### src/rtl/lsu_pkg.sv
// Shared types and helpers for the load/store unit.
// Holds the FSM state encoding, funct3 codes and access sizing.
package lsu_pkg;

  typedef enum logic [2:0] {
    IDLE = 3'd0,
    RD0  = 3'd1,
    RD1  = 3'd2,
    WR0  = 3'd3,
    WR1  = 3'd4,
    RESP = 3'd5
  } lsu_state_t;

  localparam logic [2:0] F3_B  = 3'd0;
  localparam logic [2:0] F3_H  = 3'd1;
  localparam logic [2:0] F3_W  = 3'd2;
  localparam logic [2:0] F3_BU = 3'd4;
  localparam logic [2:0] F3_HU = 3'd5;

  // Bytes touched by an access; 0 marks an illegal funct3.
  function automatic logic [2:0] access_size(
    input logic [2:0] f3
  );
    logic [2:0] sz;
    sz = 3'd0;
    unique case (1'b1)
      (f3 == F3_B) || (f3 == F3_BU): sz = 3'd1;
      (f3 == F3_H) || (f3 == F3_HU): sz = 3'd2;
      (f3 == F3_W):                  sz = 3'd4;
      default:                       sz = 3'd0;
    endcase
    return sz;
  endfunction

endpackage

### src/rtl/load_store_unit_align.sv
// Byte-lane steering for the load/store unit.
// Gathers load bytes across two words and merges store bytes into them.
module lsu_align
  import lsu_pkg::*;
(
  input  logic [1:0]  off_i,
  input  logic [2:0]  size_i,
  input  logic        sext_i,
  input  logic [7:0]  buf0_i [0:3],
  input  logic [7:0]  buf1_i [0:3],
  input  logic [31:0] wdata_i,
  output logic [31:0] ld_o,
  output logic [7:0]  wr0_o [0:3],
  output logic [7:0]  wr1_o [0:3]
);

  logic [7:0] cat [0:7];
  logic [7:0] g   [0:3];

  always_comb begin
    for (int i = 0; i < 4; i++) begin
      cat[i]     = buf0_i[i];
      cat[i + 4] = buf1_i[i];
    end
    for (int i = 0; i < 4; i++) begin
      g[i] = cat[{1'b0, off_i} + 3'(i)];
    end
  end

  always_comb begin
    ld_o = {g[3], g[2], g[1], g[0]};
    unique case (size_i)
      3'd1: ld_o = {{24{sext_i & g[0][7]}}, g[0]};
      3'd2: ld_o = {{16{sext_i & g[1][7]}}, g[1], g[0]};
      default: ld_o = {g[3], g[2], g[1], g[0]};
    endcase
  end

  // Lane j of W0 takes store byte j-off; lane j of W1 takes byte j+4-off.
  always_comb begin
    logic [2:0] k0;
    logic [2:0] k1;
    for (int j = 0; j < 4; j++) begin
      k0 = 3'(j) - {1'b0, off_i};
      k1 = 3'(j) + 3'd4 - {1'b0, off_i};
      wr0_o[j] = buf0_i[j];
      wr1_o[j] = buf1_i[j];
      if ((2'(j) >= off_i) && (k0 < size_i))
        wr0_o[j] = wdata_i[{k0[1:0], 3'b000} +: 8];
      if (k1 < size_i)
        wr1_o[j] = wdata_i[{k1[1:0], 3'b000} +: 8];
    end
  end

endmodule

### src/rtl/load_store_unit.sv
// Data-memory front end: RV32I loads/stores with split accesses.
// Sub-word stores use read-modify-write since memory lacks byte enables.
module load_store_unit
  import lsu_pkg::*;
(
  input  logic        clk,
  input  logic        rst_b,
  input  logic        req_valid,
  output logic        req_ready,
  input  logic        req_store,
  input  logic [2:0]  req_func3,
  input  logic [31:0] req_addr,
  input  logic [31:0] req_wdata,
  output logic        resp_valid,
  output logic [31:0] resp_rdata,
  output logic        resp_err,
  output logic [31:0] mem_addr,
  input  logic [7:0]  mem_data_out [0:3],
  output logic [7:0]  mem_data_in [0:3],
  output logic        mem_write_en
);

  lsu_state_t state_q, state_d;

  logic        store_q;
  logic [2:0]  f3_q;
  logic [31:0] addr_q;
  logic [31:0] wdata_q;
  logic [7:0]  buf0_q [0:3];
  logic [7:0]  buf1_q [0:3];
  logic [7:0]  buf0_d [0:3];
  logic [7:0]  buf1_d [0:3];
  logic [31:0] rdata_q, rdata_d;
  logic        err_q, err_d;

  logic [2:0]  size, req_size;
  logic        split, req_ill, sext;
  logic [31:0] w0, w1, ld_val;
  logic [7:0]  wr0 [0:3];
  logic [7:0]  wr1 [0:3];

  assign size     = access_size(f3_q);
  assign req_size = access_size(req_func3);
  assign req_ill  = (req_size == 3'd0) ||
                    (req_store && (req_func3 > F3_W));
  assign split    = ({2'b00, addr_q[1:0]} +
                     {1'b0, size}) > 4'd4;
  assign sext     = (f3_q == F3_B) || (f3_q == F3_H);
  assign w0       = {addr_q[31:2], 2'b00};
  assign w1       = w0 + 32'd4;

  // Fresh read data feeds the aligner in the cycle it is captured.
  always_comb begin
    buf0_d = buf0_q;
    buf1_d = buf1_q;
    if (state_q == RD0) buf0_d = mem_data_out;
    if (state_q == RD1) buf1_d = mem_data_out;
  end

  lsu_align u_align (
    .off_i   (addr_q[1:0]),
    .size_i  (size),
    .sext_i  (sext),
    .buf0_i  (buf0_d),
    .buf1_i  (buf1_d),
    .wdata_i (wdata_q),
    .ld_o    (ld_val),
    .wr0_o   (wr0),
    .wr1_o   (wr1)
  );

  always_ff @(posedge clk or negedge rst_b) begin
    if (!rst_b) state_q <= IDLE;
    else        state_q <= state_d;
  end

  always_comb begin
    state_d = state_q;
    unique case (state_q)
      IDLE: begin
        if (req_valid) begin
          if (req_ill)
            state_d = RESP;
          else if (req_store && (req_func3 == F3_W) &&
                   (req_addr[1:0] == 2'b00))
            state_d = WR0;
          else
            state_d = RD0;
        end
      end
      RD0: begin
        if (split)        state_d = RD1;
        else if (store_q) state_d = WR0;
        else              state_d = RESP;
      end
      RD1:  state_d = store_q ? WR0 : RESP;
      WR0:  state_d = split ? WR1 : RESP;
      WR1:  state_d = RESP;
      RESP: state_d = IDLE;
      default: state_d = IDLE;
    endcase
  end

  always_comb begin
    req_ready    = 1'b0;
    resp_valid   = 1'b0;
    mem_addr     = 32'h0;
    mem_write_en = 1'b0;
    mem_data_in  = '{default: 8'h00};
    unique case (state_q)
      IDLE: req_ready = 1'b1;
      RD0:  mem_addr  = w0;
      RD1:  mem_addr  = w1;
      WR0: begin
        mem_addr     = w0;
        mem_data_in  = wr0;
        mem_write_en = 1'b1;
      end
      WR1: begin
        mem_addr     = w1;
        mem_data_in  = wr1;
        mem_write_en = 1'b1;
      end
      RESP: resp_valid = 1'b1;
      default: req_ready = 1'b0;
    endcase
  end

  always_ff @(posedge clk or negedge rst_b) begin
    if (!rst_b) begin
      store_q <= 1'b0;
      f3_q    <= 3'd0;
      addr_q  <= 32'h0;
      wdata_q <= 32'h0;
    end else if ((state_q == IDLE) && req_valid) begin
      store_q <= req_store;
      f3_q    <= req_func3;
      addr_q  <= req_addr;
      wdata_q <= req_wdata;
    end
  end

  // Only an illegal request can jump straight from IDLE to RESP.
  always_comb begin
    rdata_d = rdata_q;
    err_d   = err_q;
    if (state_d == RESP) begin
      if (state_q == IDLE) begin
        rdata_d = 32'h0;
        err_d   = 1'b1;
      end else begin
        rdata_d = store_q ? 32'h0 : ld_val;
        err_d   = 1'b0;
      end
    end
  end

  always_ff @(posedge clk or negedge rst_b) begin
    if (!rst_b) begin
      buf0_q  <= '{default: 8'h00};
      buf1_q  <= '{default: 8'h00};
      rdata_q <= 32'h0;
      err_q   <= 1'b0;
    end else begin
      buf0_q  <= buf0_d;
      buf1_q  <= buf1_d;
      rdata_q <= rdata_d;
      err_q   <= err_d;
    end
  end

  assign resp_rdata = rdata_q;
  assign resp_err   = err_q;

endmodule

### config.mk
export PLATFORM = ihp-sg13g2
export DESIGN_NAME = load_store_unit
export DESIGN_NICKNAME = d
export VERILOG_FILES = /design/src/rtl/lsu_pkg.sv /design/src/rtl/load_store_unit_align.sv /design/src/rtl/load_store_unit.sv
export SDC_FILE = /design/constraint.sdc
export NUM_CORES = 1
export LEC_CHECK = 0
export ABC_AREA = 1
export BUFFER_PORTS_ARGS = -buffer_cell sg13g2_buf_4
export CAP_MARGIN = 15
export CORE_ASPECT_RATIO = 1.25
export CORE_MARGIN = 20
export CORE_UTILIZATION = 55
export DETAILED_ROUTE_END_ITERATION = 8
export GPL_TIMING_DRIVEN = 0
export HOLD_SLACK_MARGIN = 0.1
export PLACE_DENSITY = 0.8
export SYNTH_ARGS = -nofsm -noshare
export SYNTH_HDL_FRONTEND = slang
export SYNTH_SLANG_ARGS = --single-unit
### constraint.sdc
create_clock -name clk -period 3.8 [get_ports clk]
set_clock_uncertainty 0.15 [all_clocks]
set_input_delay 0.38 -clock clk [delete_from_list [all_inputs] [get_ports clk]]
set_output_delay 0.38 -clock clk [all_outputs]
set_load 0.1 [all_outputs]
# Yosys cells after proc, flatten, opt, wreduce, memory -nomap -nowiden
# Cells that the tools add are included.
dict set report totals {
  output_inout_bits 100
  elab_cells 135
  regBits 168
}
dict set report op_classes {
  add_sub_neg 13
  n_mux 39
  bitwise_logic 6
  n_reduce_logical 21
  eq_ne 16
  shift 8
  n_lt_le_gt_ge 17
}
# op n
set op_table {}
lappend op_table {{$shiftx 32x6->8} 8}
lappend op_table {{$pmux 32 s2} 3}
lappend op_table {{$mux 32} 4}
lappend op_table {{$mux 8} 16}
lappend op_table {{$bmux 8 s3} 4}
lappend op_table {{$add 32x3->32 const B} 1}
lappend op_table {{$lt 3x3->1} 8}
lappend op_table {{$eq 3x3->1 const B} 7}
lappend op_table {{$pmux 3 s3} 2}
lappend op_table {{$ge 4x4->1 const B} 4}
lappend op_table {{$eq 3x2->1 const B} 5}
lappend op_table {{$pmux 3 s5} 1}
lappend op_table {{$eq 3x1->1 const B} 4}
lappend op_table {{$logic_not 3->1} 4}
lappend op_table {{$mux 3} 4}
lappend op_table {{$not 3->4} 3}
lappend op_table {{$sub 3x2->3 const A} 4}
lappend op_table {{$logic_and 1x1->1} 7}
lappend op_table {{$add 2x2->3 const B} 2}
lappend op_table {{$logic_or 1x1->1} 6}
lappend op_table {{$reduce_or 2->1} 3}
lappend op_table {{$sub 1x2->3 const A} 2}
lappend op_table {{$sub 2x2->3 const A} 2}
lappend op_table {{$add 2x3->4} 1}
lappend op_table {{10 further kinds} 15}

# Logic depth before layout (Yosys ltp)
# Gate-level depths: netlist of the first run.
dict set report depth {
  ltp_word 9
  depth_mapped 19
  mapped_depth_nobuf 16
}

# Hierarchy
# Synthesis of the first run repeated with hierarchy kept, for this count alone.
dict set report hier_totals {
  hier_cells 1550
  hier_area_um2 19876.2
}
# mod seq_area_each_um2 cells_per_inst n_inst area_each_um2
set by_module_without_submodules {}
lappend by_module_without_submodules {load_store_unit 8230.1 883 1 14143.2}
lappend by_module_without_submodules {lsu_align 0.0 667 1 5733.0}

# Least setup slack after synthesis of the first run
# OpenSTA, ideal clock, no wires.
dict set report synth_path {
  kind {register to output}
  start {register addr_q[2]}
  end {output port mem_addr[31]}
  required_ps 3270
  t_arrival_ps 2514
  stages_incl_launch_ff 16
  slack_ps 756
  cell_sequence {dfrbpq_1 -> nand2_2 -> nor3_2 -> nand4_1 -> nor3_2 -> nand4_1 -> nor3_2 -> nand4_1 -> nor3_2 -> nand4_1 -> nor3_2 -> nand3_1 -> nor3_2 -> nand3_1 -> nand3_1 -> nand2_1}
}
dict set report synth_between {
  elab_chain_cells 2
}
# item line
set synth_rtl {}
lappend synth_rtl {{start, declared} load_store_unit.sv:27} ;# logic [31:0] addr_q;
lappend synth_rtl {{start signal, assigned} load_store_unit.sv:138} ;# addr_q <= req_addr;
lappend synth_rtl {{$add 32x3->32} load_store_unit.sv:50} ;# assign w1 = w0 + 32'd4;
lappend synth_rtl {{$pmux 32 s2} load_store_unit.sv:110} ;# unique case (state_q)
lappend synth_rtl {{end, declared} load_store_unit.sv:17} ;# output logic [31:0] mem_addr,
# No other way between the ends.

# Worst setup path after layout of the first run
dict set report layout_path {
  start {register addr_q[2]}
  end {output port mem_addr[30]}
}
# The elaborated chain is that of the path after synthesis.

==> impl_metrics.ini, run 1 <==
[status]
result_of_the_run = complete, but fails checks
violations = max-fanout violations

[cts]
numCtsBuffers = 49
numClockSinks = 168
cts_tree = built
htree_levels = 5
clk_pin_slew_worst_paths_ns = 0.03
buffer_type_at_the_clock_tree_root = sg13g2_buf_8
worstSkewPairLatency_ns = 0.37
clk_path_buf_depth = 3

[die]
ios = 203
rows = 52
die_y_um = 241
floorplan.initialDensity = 0.564
core_um2 = 31500
die_width_um = 201
tap-cell-count = 0
die_area_um2 = 48400

[pwr]
swShare = 0.465
cellInternalPower_mw = 6.47
combPwrFrac = 0.541
power.share.clock = 0.153
pwrdens_nw_per_um2 = 496
power_leakage_nw = 659
sequentialPowerShare = 0.306
power.ir.vdd_worst_mv = 10.4
p_switching_mw = 5.63

[finish]
n_antenna_cell = 0
multi_input_area_um2 = 7820
most-common-layout-cells = sg13g2_o21ai_1, sg13g2_buf_1, sg13g2_buf_4
fin_util = 0.774
nets = 1876
final_cells = 1779
share_of_cells_above_drive_strength_1 = 0.152
layout.area.seq_um2 = 8230
syn_to_final_growth_pct = 37.1
layout_commonest_cell = sg13g2_o21ai_1
filler_cell_count = 1325

[worst_hold_path]
hold_path_end = resp_rdata[31]
worstHoldPathType = flip-flop to flip-flop
hold_depth = 2
hold_start = resp_rdata[31]

[yosys]
syn_inst = 1322
syn-mean-instance-area_um2 = 13.5
postSynthRegisterBits = 168
ys_warn_count = 1
synth_area_leader_cell = sg13g2_dfrbpq_1
yosys.cell_types.count = 23
seq_area_frac_synth = 0.463
yosys-top-cells-area = sg13g2_dfrbpq_1, sg13g2_o21ai_1, sg13g2_a21oi_1
syn_area_um2 = 17800
netlist.area_leader.share = 0.463

[setup_path]
path_buf_inv = 5
timing.critical_path.cells = nand2_2, nor3_2, nand4_1, buf_2, nor3_2, nand4_1, buf_2, nor3_2, nand4_1, nor3_2, nand4_1, buf_2, nor3_2, nand3_1, nor3_2, inv_1, nand2_2, nand3_1, o21ai_1, buf_4
reg2reg_setup_slack_ns = 0.64
worstSetupStartpointType = flip-flop
cp_data_arrival_time_ns = 3.10
reg2reg_depth = 24
critical-path-top-delay-family = simple AND/OR/NAND/NOR gates
worst_path_largest_cell_delay_ns = 0.25
critPathMaxFanout = 5
worstReg2RegEnd = resp_rdata[2]
cpMaxStageDelayCell = sg13g2_dfrbpq_1
critical_path_cell_count = 20
reg2reg_from = state_q[1]
critical_path_class = flip-flop to output port
worstSetupEndpointType = output port
critical-path-top-cell-by-count = sg13g2_nor3_2
critical_path_required_ns = 3.27

[detailed_routing]
detail_route.first_pass.iterations = 5
route.metal3.wl_um = 22500
route.vias.total = 11500
route.detailed.vias_per_inst = 6.45
metal4_routed_wirelength_um = 6510
postRouteWirelength_um = 55300
detailedRoute.firstIterationViolations = 955
drt.antenna.violating_nets = 0
drc_errors_left = 0
route.layer.metal2.wl_um = 26000
wire_per_inst_um = 31.1

[sta]
finalHoldViolations = 0
fin_tns_setup_ns = 0
number_of_max_fanout_violations_in_the_final_report = 1
finalCritPeriodShare = 0.956
final_slew_violations = 0
finalSetupViolations = 0
post-route-min-period_ns = 3.63
worst_slew_margin_rel = 0.834
worst_pin_slew_ns = 0.415
fin_hold_ws_ns = 0.149
fmax_mhz = 275

[placement]
io_buffers = 200
place_inst = 1637
dp.final_hpwl_um = 42300
final_weighted_congestion_in_routability_driven_placement = 0.572

[global_routing]
antenna_violations_before_repair = 0
global_route_wire_length_before_repair_um = 80900
first_global_vias = 11100
grtUsageTotal = 0.149
grt_overflow_total = 0
grt_start_max_net_pins = 17

[job]
max_capacitance_violation_count = 0
-- layout make-up --
cell class,instances,area share
plain buffers,90,0.0275
clock buffers,49,0.0617
clock inverters,8,0.00179
inverters,193,0.0433
multi-input cells,870,0.321
flip-flops and latches,168,0.337
tie cells,2,0.000595
repair buffers,399,0.207
-- state kept, by name (all words and copies together) (netlist names) --
| register | count |
|---|---|
| state_q | 3 |
| buf1_q | 32 |
| store_q | 1 |
| addr_q | 32 |
| resp_err | 1 |
| buf0_q | 32 |
| resp_rdata | 32 |
| f3_q | 3 |
| wdata_q | 32 |
-- worst register-to-register path: stages (launching register included) --
cell	delay, ns
sg13g2_dfrbpq_1	0.21
sg13g2_inv_1	0.07
sg13g2_nand2_1	0.10
sg13g2_inv_1	0.09
sg13g2_nand2_1	0.05
sg13g2_buf_1	0.11
sg13g2_buf_1	0.21
sg13g2_inv_1	0.16
sg13g2_nand2_1	0.10
sg13g2_o21ai_1	0.13
sg13g2_a22oi_1	0.08
sg13g2_nand4_1	0.07
sg13g2_nand2_1	0.08
sg13g2_buf_1	0.09
sg13g2_buf_1	0.14
sg13g2_inv_1	0.07
sg13g2_buf_1	0.18
sg13g2_nand2_1	0.08
sg13g2_buf_1	0.09
sg13g2_buf_1	0.14
sg13g2_inv_1	0.14
sg13g2_buf_1	0.12
sg13g2_buf_1	0.17
sg13g2_nand2_1	0.09
sg13g2_o21ai_1	0.07
-- layer usage --
layer / vias up / global-route usage / share of wire
Metal5: - / 0 / 0.0037
Metal4: 42 / 0.0356 / 0.12
Metal3: 732 / 0.215 / 0.41
Metal2: 5286 / 0.365 / 0.47
Metal1: 5411 / - / -
-- power by group through the flow --
stage	Clock, mW	Sequential [mW]	Combinational (mW)
finish	1.85	3.71	6.54
global route	1.92	3.76	6.90
detailed placement	0	3.71	6.28
floorplan	0	3.96	3.90
CTS	1.84	3.70	6.36
global placement	0	3.70	5.96
-- repair_timing --
item / in CTS / in global routing
endpoints found under the hold margin: 77 / 0
setup buffers: 2 / 7
setup endpoints to repair: 2 / 15
resized for setup: 0 / 4
pin swaps: 1 / 4
hold buffers: 76 / 0
-- stage by stage --
stage | instance area [um2] | power (mW) | setup slack, ns
detailed placement | 21500 | 9.99 | 0.400
finish | 24400 | 12.1 | 0.167
global placement | 20700 | 9.66 | 0.524
global route | 24400 | 12.6 | -0.0146
floorplan | 17800 | 7.86 | 0.756
CTS | 24300 | 11.9 | 0.00225
-- cell usage after synthesis --
cell             count
sg13g2_a22oi_1      36
sg13g2_inv_1       190
sg13g2_a21oi_1     171
sg13g2_nand2_2       3
sg13g2_dfrbpq_1    168
sg13g2_buf_8         1
sg13g2_nor3_1        5
sg13g2_mux2_1       23
sg13g2_tielo         1
sg13g2_nand2b_1     16
sg13g2_xnor2_1       4
sg13g2_nand3_1      38
sg13g2_mux2_2        1
sg13g2_a221oi_1      4
sg13g2_buf_1        89
sg13g2_nand2_1     164
sg13g2_nor2_1      147
sg13g2_nand4_1       7
sg13g2_o21ai_1     217
sg13g2_nand3b_1      2
sg13g2_a21o_1       26
sg13g2_nor3_2        6
sg13g2_inv_2         3
-- worst max path at each step --
| stage | startpoint | end | slack (ns) |
|---|---|---|---|
| floorplan | addr_q[2] | mem_addr[31] | 0.76 |
| detailed placement | addr_q[2] | mem_addr[30] | 0.40 |
| global route | addr_q[2] | mem_addr[30] | -0.01 |
| CTS | addr_q[2] | mem_addr[30] | 0.002 |
| finish | addr_q[2] | mem_addr[30] | 0.17 |
| global placement | addr_q[2] | mem_addr[30] | 0.52 |
-- cells by family (layout without fill, tap and decap cells) --
logic type,Yosys count,after routing,share of synthesized area
flip-flops,168,168,0.463
XOR/XNOR,4,4,0.00327
multiplexers,24,24,0.0246
other,1,2,0.000408
AND/OR/NAND/NOR,388,388,0.170
buffers and inverters,283,739,0.0970
AO/OA/AOI/OAI,454,454,0.242
Power figures use the tool's default switching activity.
==> inputs of run 2 (changes only) <==
Settings changed: ABC_AREA 1 to default.
==> run 2 against run 1 <==
The run still ends with max-fanout violations unresolved. Non-clock buffer count fell by 20. Combinational power rose by 14%. Fmax rose by 10%. Clock power barely moved. Die area rose by 2.5%. Highest routed layer unchanged.
==> impl_metrics.ini, run 2 <==
[cts]
numCtsBuffers = 49
clk_path_buf_depth = 3
worstSkewPairLatency_ns = 0.38
htree_levels = 5
cts_post_setup_buffers_inserted = 0
clk_pin_slew_worst_paths_ns = 0.03
numClockSinks = 168
buffer_type_at_the_clock_tree_root = sg13g2_buf_8
cts_tree = built

[job]
max_capacitance_violation_count = 0

[detailed_routing]
detail_route.first_pass.iterations = 5
route.metal3.wl_um = 23300
route.detailed.vias_per_inst = 6.97
route.layer.metal2.wl_um = 25100
drc_errors_left = 0
metal4_routed_wirelength_um = 4940
wire_per_inst_um = 38.5
route.vias.total = 9654
postRouteWirelength_um = 53400
drt.antenna.violating_nets = 0
detailedRoute.firstIterationViolations = 786

[finish]
share_of_cells_above_drive_strength_1 = 0.199
n_antenna_cell = 0
post-route-cell-area_um2 = 24900
most-common-layout-cells = sg13g2_mux2_1, sg13g2_buf_4, sg13g2_dfrbpq_1
layout_commonest_cell = sg13g2_mux2_1
syn_to_final_growth_pct = 35.9
nets = 1482

[setup_path]
timing.critical_path.cells = buf_2, nand2b_1, buf_2, nor2_1, buf_2, buf_1, buf_2, buf_1, mux2_1, mux2_1, a22oi_1, inv_1, buf_4
cpMaxStageDelayCell = sg13g2_buf_1
worstSetupStartpointType = flip-flop
critical-path-top-delay-family = buffers and inverters
critical_path_required_ns = 3.27
worst_path_largest_cell_delay_ns = 0.32
worstSetupEndpointType = output port
path_buf_inv = 8
critical_path_class = flip-flop to output port
critPathMaxFanout = 8
cp_data_arrival_time_ns = 2.77
critical-path-top-cell-by-count = sg13g2_buf_2

[sta]
rsz0062_at_grt = no
finalHoldViolations = 0
fin_tns_setup_ns = 0
fmax_mhz = 303
final_slew_violations = 0
finalSetupViolations = 0
number_of_max_fanout_violations_in_the_final_report = 1
post-route-min-period_ns = 3.30
worst_pin_slew_ns = 0.560
worst_slew_margin_rel = 0.777
finalCritPeriodShare = 0.869

[placement]
io_buffers = 200
placement.cell_area_um2 = 21800
final_weighted_congestion_in_routability_driven_placement = 0.576
dp.final_hpwl_um = 40000

[status]
violations = max-fanout violations
result_of_the_run = complete, but fails checks

[die]
rows = 53
die_area_um2 = 49600
core_um2 = 32600
floorplan.initialDensity = 0.562
die_y_um = 244
ios = 203
die_width_um = 203
tap-cell-count = 0

[yosys]
synth.cells.most_frequent = sg13g2_mux2_1, sg13g2_dfrbpq_1, sg13g2_buf_1, sg13g2_nand2_1, sg13g2_a22oi_1
netlist.area_leader.share = 0.449
ys_warn_count = 1
seq_area_frac_synth = 0.449
yosys-top-cells-area = sg13g2_dfrbpq_1, sg13g2_mux2_1, sg13g2_mux4_1
syn-mean-instance-area_um2 = 19.3
postSynthRegisterBits = 168
synthFlopType = sg13g2_dfrbpq_1
syn_inst = 952
yosys.cell_types.count = 33
syn_area_um2 = 18300
synth_area_leader_cell = sg13g2_dfrbpq_1
yosys.cell_count.top_type = sg13g2_mux2_1

[pwr]
p_switching_mw = 5.51
combPwrFrac = 0.558
sequentialPowerShare = 0.303
power.share.clock = 0.139
swShare = 0.414
pwrdens_nw_per_um2 = 535
cellInternalPower_mw = 7.81
power.ir.vdd_worst_mv = 9.05
power_leakage_nw = 733

[global_routing]
grtUsageTotal = 0.142
antenna_violations_before_repair = 0
first_global_vias = 9710
grt_overflow_total = 0
global_route_wire_length_before_repair_um = 77800
grt_start_max_net_pins = 17

[worst_hold_path]
worstHoldPathType = primary input to flip-flop
-- run 2: changes by cell type in the layout (fill, tap and decap cells not counted), sizes merged, moves of 18 or more --
cell,change
a21oi,-144
a22oi,+21
buf,-38
dlygate4sd3,+18
inv,-143
mux2,+213
mux4,+33
nand2,-96
nor2,-117
o21ai,-167
-- run 2: cells by family (layout without fill, tap and decap cells) --
group | after synthesis | count (layout) | synth area share
xor+xnor | 7 | 7 | 0.00554
buf+inv | 144 | 576 | 0.0579
mux | 270 | 270 | 0.303
flops | 168 | 168 | 0.449
compound gates | 150 | 150 | 0.0829
other cells | 1 | 2 | 0.000396
simple gates | 212 | 212 | 0.101
-- run 2: cell type report --
type | instances | area (um2)
Clock inverter | 8 | 43.5
Tie cell | 2 | 14.5
Clock buffer | 49 | 1500
Sequential cell | 168 | 8230
Multi-Input combinational cell | 639 | 9030
Buffer | 94 | 789
Timing Repair Buffer | 375 | 5030
Inverter | 50 | 272
Fill cell | 1248 | 7690
-- run 2: per-layer routing --
metal / GRT usage / vias up / share of wire
Metal5: 0 / - / 0.00081
Metal4: 0.0158 / 10 / 0.093
Metal3: 0.214 / 589 / 0.44
Metal2: 0.357 / 4616 / 0.47
Metal1: - / 4439 / -
-- run 2: power groups by stage --
stage	registers, mW	logic (mW)	clock network, mW
3_3_place_gp	4.01	6.90	0
3_5_place_dp	4.02	7.19	0
5_1_grt	4.10	7.78	1.93
4_1_cts	4.01	7.29	1.85
6_report	4.03	7.44	1.86
2_1_floorplan	4.44	4.74	0
-- run 2: repair_timing --
action | 4_1_cts | 5_1_grt
hold endpoints to repair | 95 | 0
resized for setup | 0 | 0
hold buffers | 94 | 0
-- run 2: metrics by stage --
| stage | total power, mW | hold WS (ns) | cells | utilization | setup WS [ns] |
|---|---|---|---|---|---|
| detailed placement | 11.2 | 0.137 | 1234 | 0.670 | 0.936 |
| finish | 13.3 | 0.123 | 1385 | 0.764 | 0.497 |
| global placement | 10.9 | 0.131 | 1153 | 0.652 | 1.39 |
| global route | 13.8 | 0.100 | 1385 | 0.764 | 0.331 |
| floorplan | 9.18 | 0.152 | 953 | - | 1.32 |
| CTS | 13.2 | 0.105 | 1385 | 0.764 | 0.510 |
-- run 2: worst register-to-register path: stages, from the launching register on --
cell and delay [ns]:
sg13g2_dfrbpq_1 0.16, sg13g2_buf_2 0.11, sg13g2_nand2b_1 0.10, sg13g2_buf_2 0.12, sg13g2_nor2_1 0.19, sg13g2_buf_2 0.19
sg13g2_buf_1 0.28, sg13g2_buf_2 0.19, sg13g2_buf_1 0.32, sg13g2_mux2_1 0.28, sg13g2_mux4_1 0.23, sg13g2_a22oi_1 0.09
sg13g2_inv_1 0.04
-- run 2: path summary, 6_finish.rpt --
path                                       start  depth (start not counted)         endpoint  slack [ns]
worst min-delay path            mem_data_out[23]                          2       buf0_q[23]        0.12
max in group asynchronous                  rst_b                          5       buf0_q[18]        2.56
min in group asynchronous                  rst_b                          2       wdata_q[5]        0.19
worst max register to register        state_q[2]                         12    resp_rdata[6]        1.24
worst min register to register          resp_err                          2         resp_err        0.14
worst max-delay path                  state_q[2]                         13  mem_data_in[22]        0.50
==> inputs of run 3 (changes only) <==
Clock period 3.8 ns to 3.2 ns, I/O delays scaled along.
==> run 3 against run 2 <==
Flip-flop and latch count is the same. The run still ends with max-fanout violations unresolved. Non-clock buffer count grew 8. Critical path type unchanged. Final area up 0.55%. Critical path depth did not move. Die area unchanged. Combinational power up 19%. Clock power rose by 18%.
==> impl_metrics.ini, run 3 (synthesis results as in run 2) <==
[finish]
final_cells = 1393
fin_util = 0.768
nets = 1490
most-common-layout-cells = sg13g2_mux2_1, sg13g2_buf_4, sg13g2_dfrbpq_1
share_of_cells_above_drive_strength_1 = 0.201
layout_commonest_cell = sg13g2_mux2_1
n_antenna_cell = 0
syn_to_final_growth_pct = 36.6

[die]
tap-cell-count = 0
die_area_um2 = 49600
die_y_um = 244
core_um2 = 32600
ios = 203
floorplan.initialDensity = 0.562
rows = 53
die_width_um = 203

[detailed_routing]
detail_route.first_pass.iterations = 4
maxUsedRoutingLayer = Metal5
detailedRoute.firstIterationViolations = 751
drt.antenna.violating_nets = 0
route.layer.metal2.wl_um = 25100
drc_errors_left = 0
route.vias.total = 9703
route.detailed.vias_per_inst = 6.97
wire_per_inst_um = 38.6
metal4_routed_wirelength_um = 5190
postRouteWirelength_um = 53700
route.metal3.wl_um = 23300

[placement]
place_inst = 1234
final_weighted_congestion_in_routability_driven_placement = 0.576
dp.final_hpwl_um = 40000
io_buffers = 200

[setup_path]
cp_data_arrival_time_ns = 2.54
critical_path_required_ns = 2.73
reg2reg_setup_slack_ns = 0.72
worstSetupEndpointType = output port
worstSetupStartpointType = flip-flop
worstReg2RegEnd = resp_rdata[6]
reg2reg_from = state_q[1]
critical_path_class = flip-flop to output port
critPathMaxFanout = 8
reg2reg_depth = 13

[sta]
finalSetupViolations = 0
worst_pin_slew_ns = 0.561
fin_hold_ws_ns = 0.129
worst_slew_margin_rel = 0.776
fmax_mhz = 333
final_slew_violations = 0
finalHoldViolations = 0
fin_tns_setup_ns = 0
number_of_max_fanout_violations_in_the_final_report = 1
finalCritPeriodShare = 0.940
post-route-min-period_ns = 3.01
rsz0062_at_grt = no

[cts]
cts_tree = built
htree_levels = 5
numCtsBuffers = 49
numClockSinks = 168
buffer_type_at_the_clock_tree_root = sg13g2_buf_8
clk_path_buf_depth = 3
cts_post_setup_buffers_inserted = 0
clk_pin_slew_worst_paths_ns = 0.03
worstSkewPairLatency_ns = 0.37

[global_routing]
antenna_violations_before_repair = 0
grt_start_max_net_pins = 17
grt_overflow_total = 0
global_route_wire_length_before_repair_um = 78200
first_global_vias = 9773
grtUsageTotal = 0.142

[pwr]
power_leakage_nw = 729
p_total_mw = 15.8
power.ir.vdd_worst_mv = 11.0
pwrdens_nw_per_um2 = 633

[status]
violations = max-fanout violations
result_of_the_run = complete, but fails checks

[worst_hold_path]
worstHoldPathType = primary input to asynchronous set/reset pin

[job]
max_capacitance_violation_count = 0
run 3: final cells by class:
| cell class | instances | area [um2] |
|---|---|---|
| Tie cell | 2 | 14.5 |
| Inverter | 50 | 272 |
| Clock inverter | 8 | 43.5 |
| Fill cell | 1231 | 7550 |
| Buffer | 94 | 789 |
| Multi-Input combinational cell | 639 | 9030 |
| Clock buffer | 49 | 1500 |
| Timing Repair Buffer | 383 | 5160 |
| Sequential cell | 168 | 8230 |
run 3: critical path: stages (launching register included):
cell and delay (ns):
sg13g2_dfrbpq_1 0.16, sg13g2_buf_2 0.11, sg13g2_nand2b_1 0.10, sg13g2_buf_2 0.12, sg13g2_nor2_1 0.19, sg13g2_buf_2 0.19
sg13g2_buf_2 0.19, sg13g2_buf_2 0.15, sg13g2_buf_1 0.26, sg13g2_mux2_1 0.23, sg13g2_mux2_1 0.12, sg13g2_a22oi_1 0.13
sg13g2_inv_1 0.07, sg13g2_buf_4 0.15
run 3: worst max-delay path by stage:
stage | depth (start not counted) | startpoint | to
after detailed placement | 13 | state_q[2] | mem_data_in[22]
final | 13 | state_q[2] | mem_data_in[31]
after CTS | 13 | state_q[2] | mem_data_in[31]
after floorplan | 9 | state_q[2] | resp_rdata[17]
after global placement | 11 | state_q[2] | mem_data_in[19]
after global routing | 13 | state_q[2] | mem_data_in[31]
run 3: per-stage QoR:
step	worst slack, ns	instance area, um2
detailed placement	0.396	21800
floorplan	0.736	18300
CTS	0.0873	25000
global placement	0.849	21200
global route	0.0210	25100
finish	0.193	25100
run 3: layer usage:
layer,track usage,up-vias
Metal1,-,4459
Metal2,0.357,4634
Metal3,0.215,602
Metal4,0.0176,8
Metal5,0,-
run 3: repair_timing:
item / in CTS / in global routing
endpoints found under the hold margin: 127 / 0
endpoints found under the setup margin: 1 / 9
cloned: 0 / 0
gates resized for setup: 1 / 3
hold buffers: 102 / 0
run 3: power by group:
| group | total (mW) | internal (mW) | switching, mW |
|---|---|---|---|
| registers | 4.79 | 4.34 | 0.449 |
| logic | 8.85 | 3.46 | 5.39 |
| clock network | 2.20 | 1.49 | 0.714 |
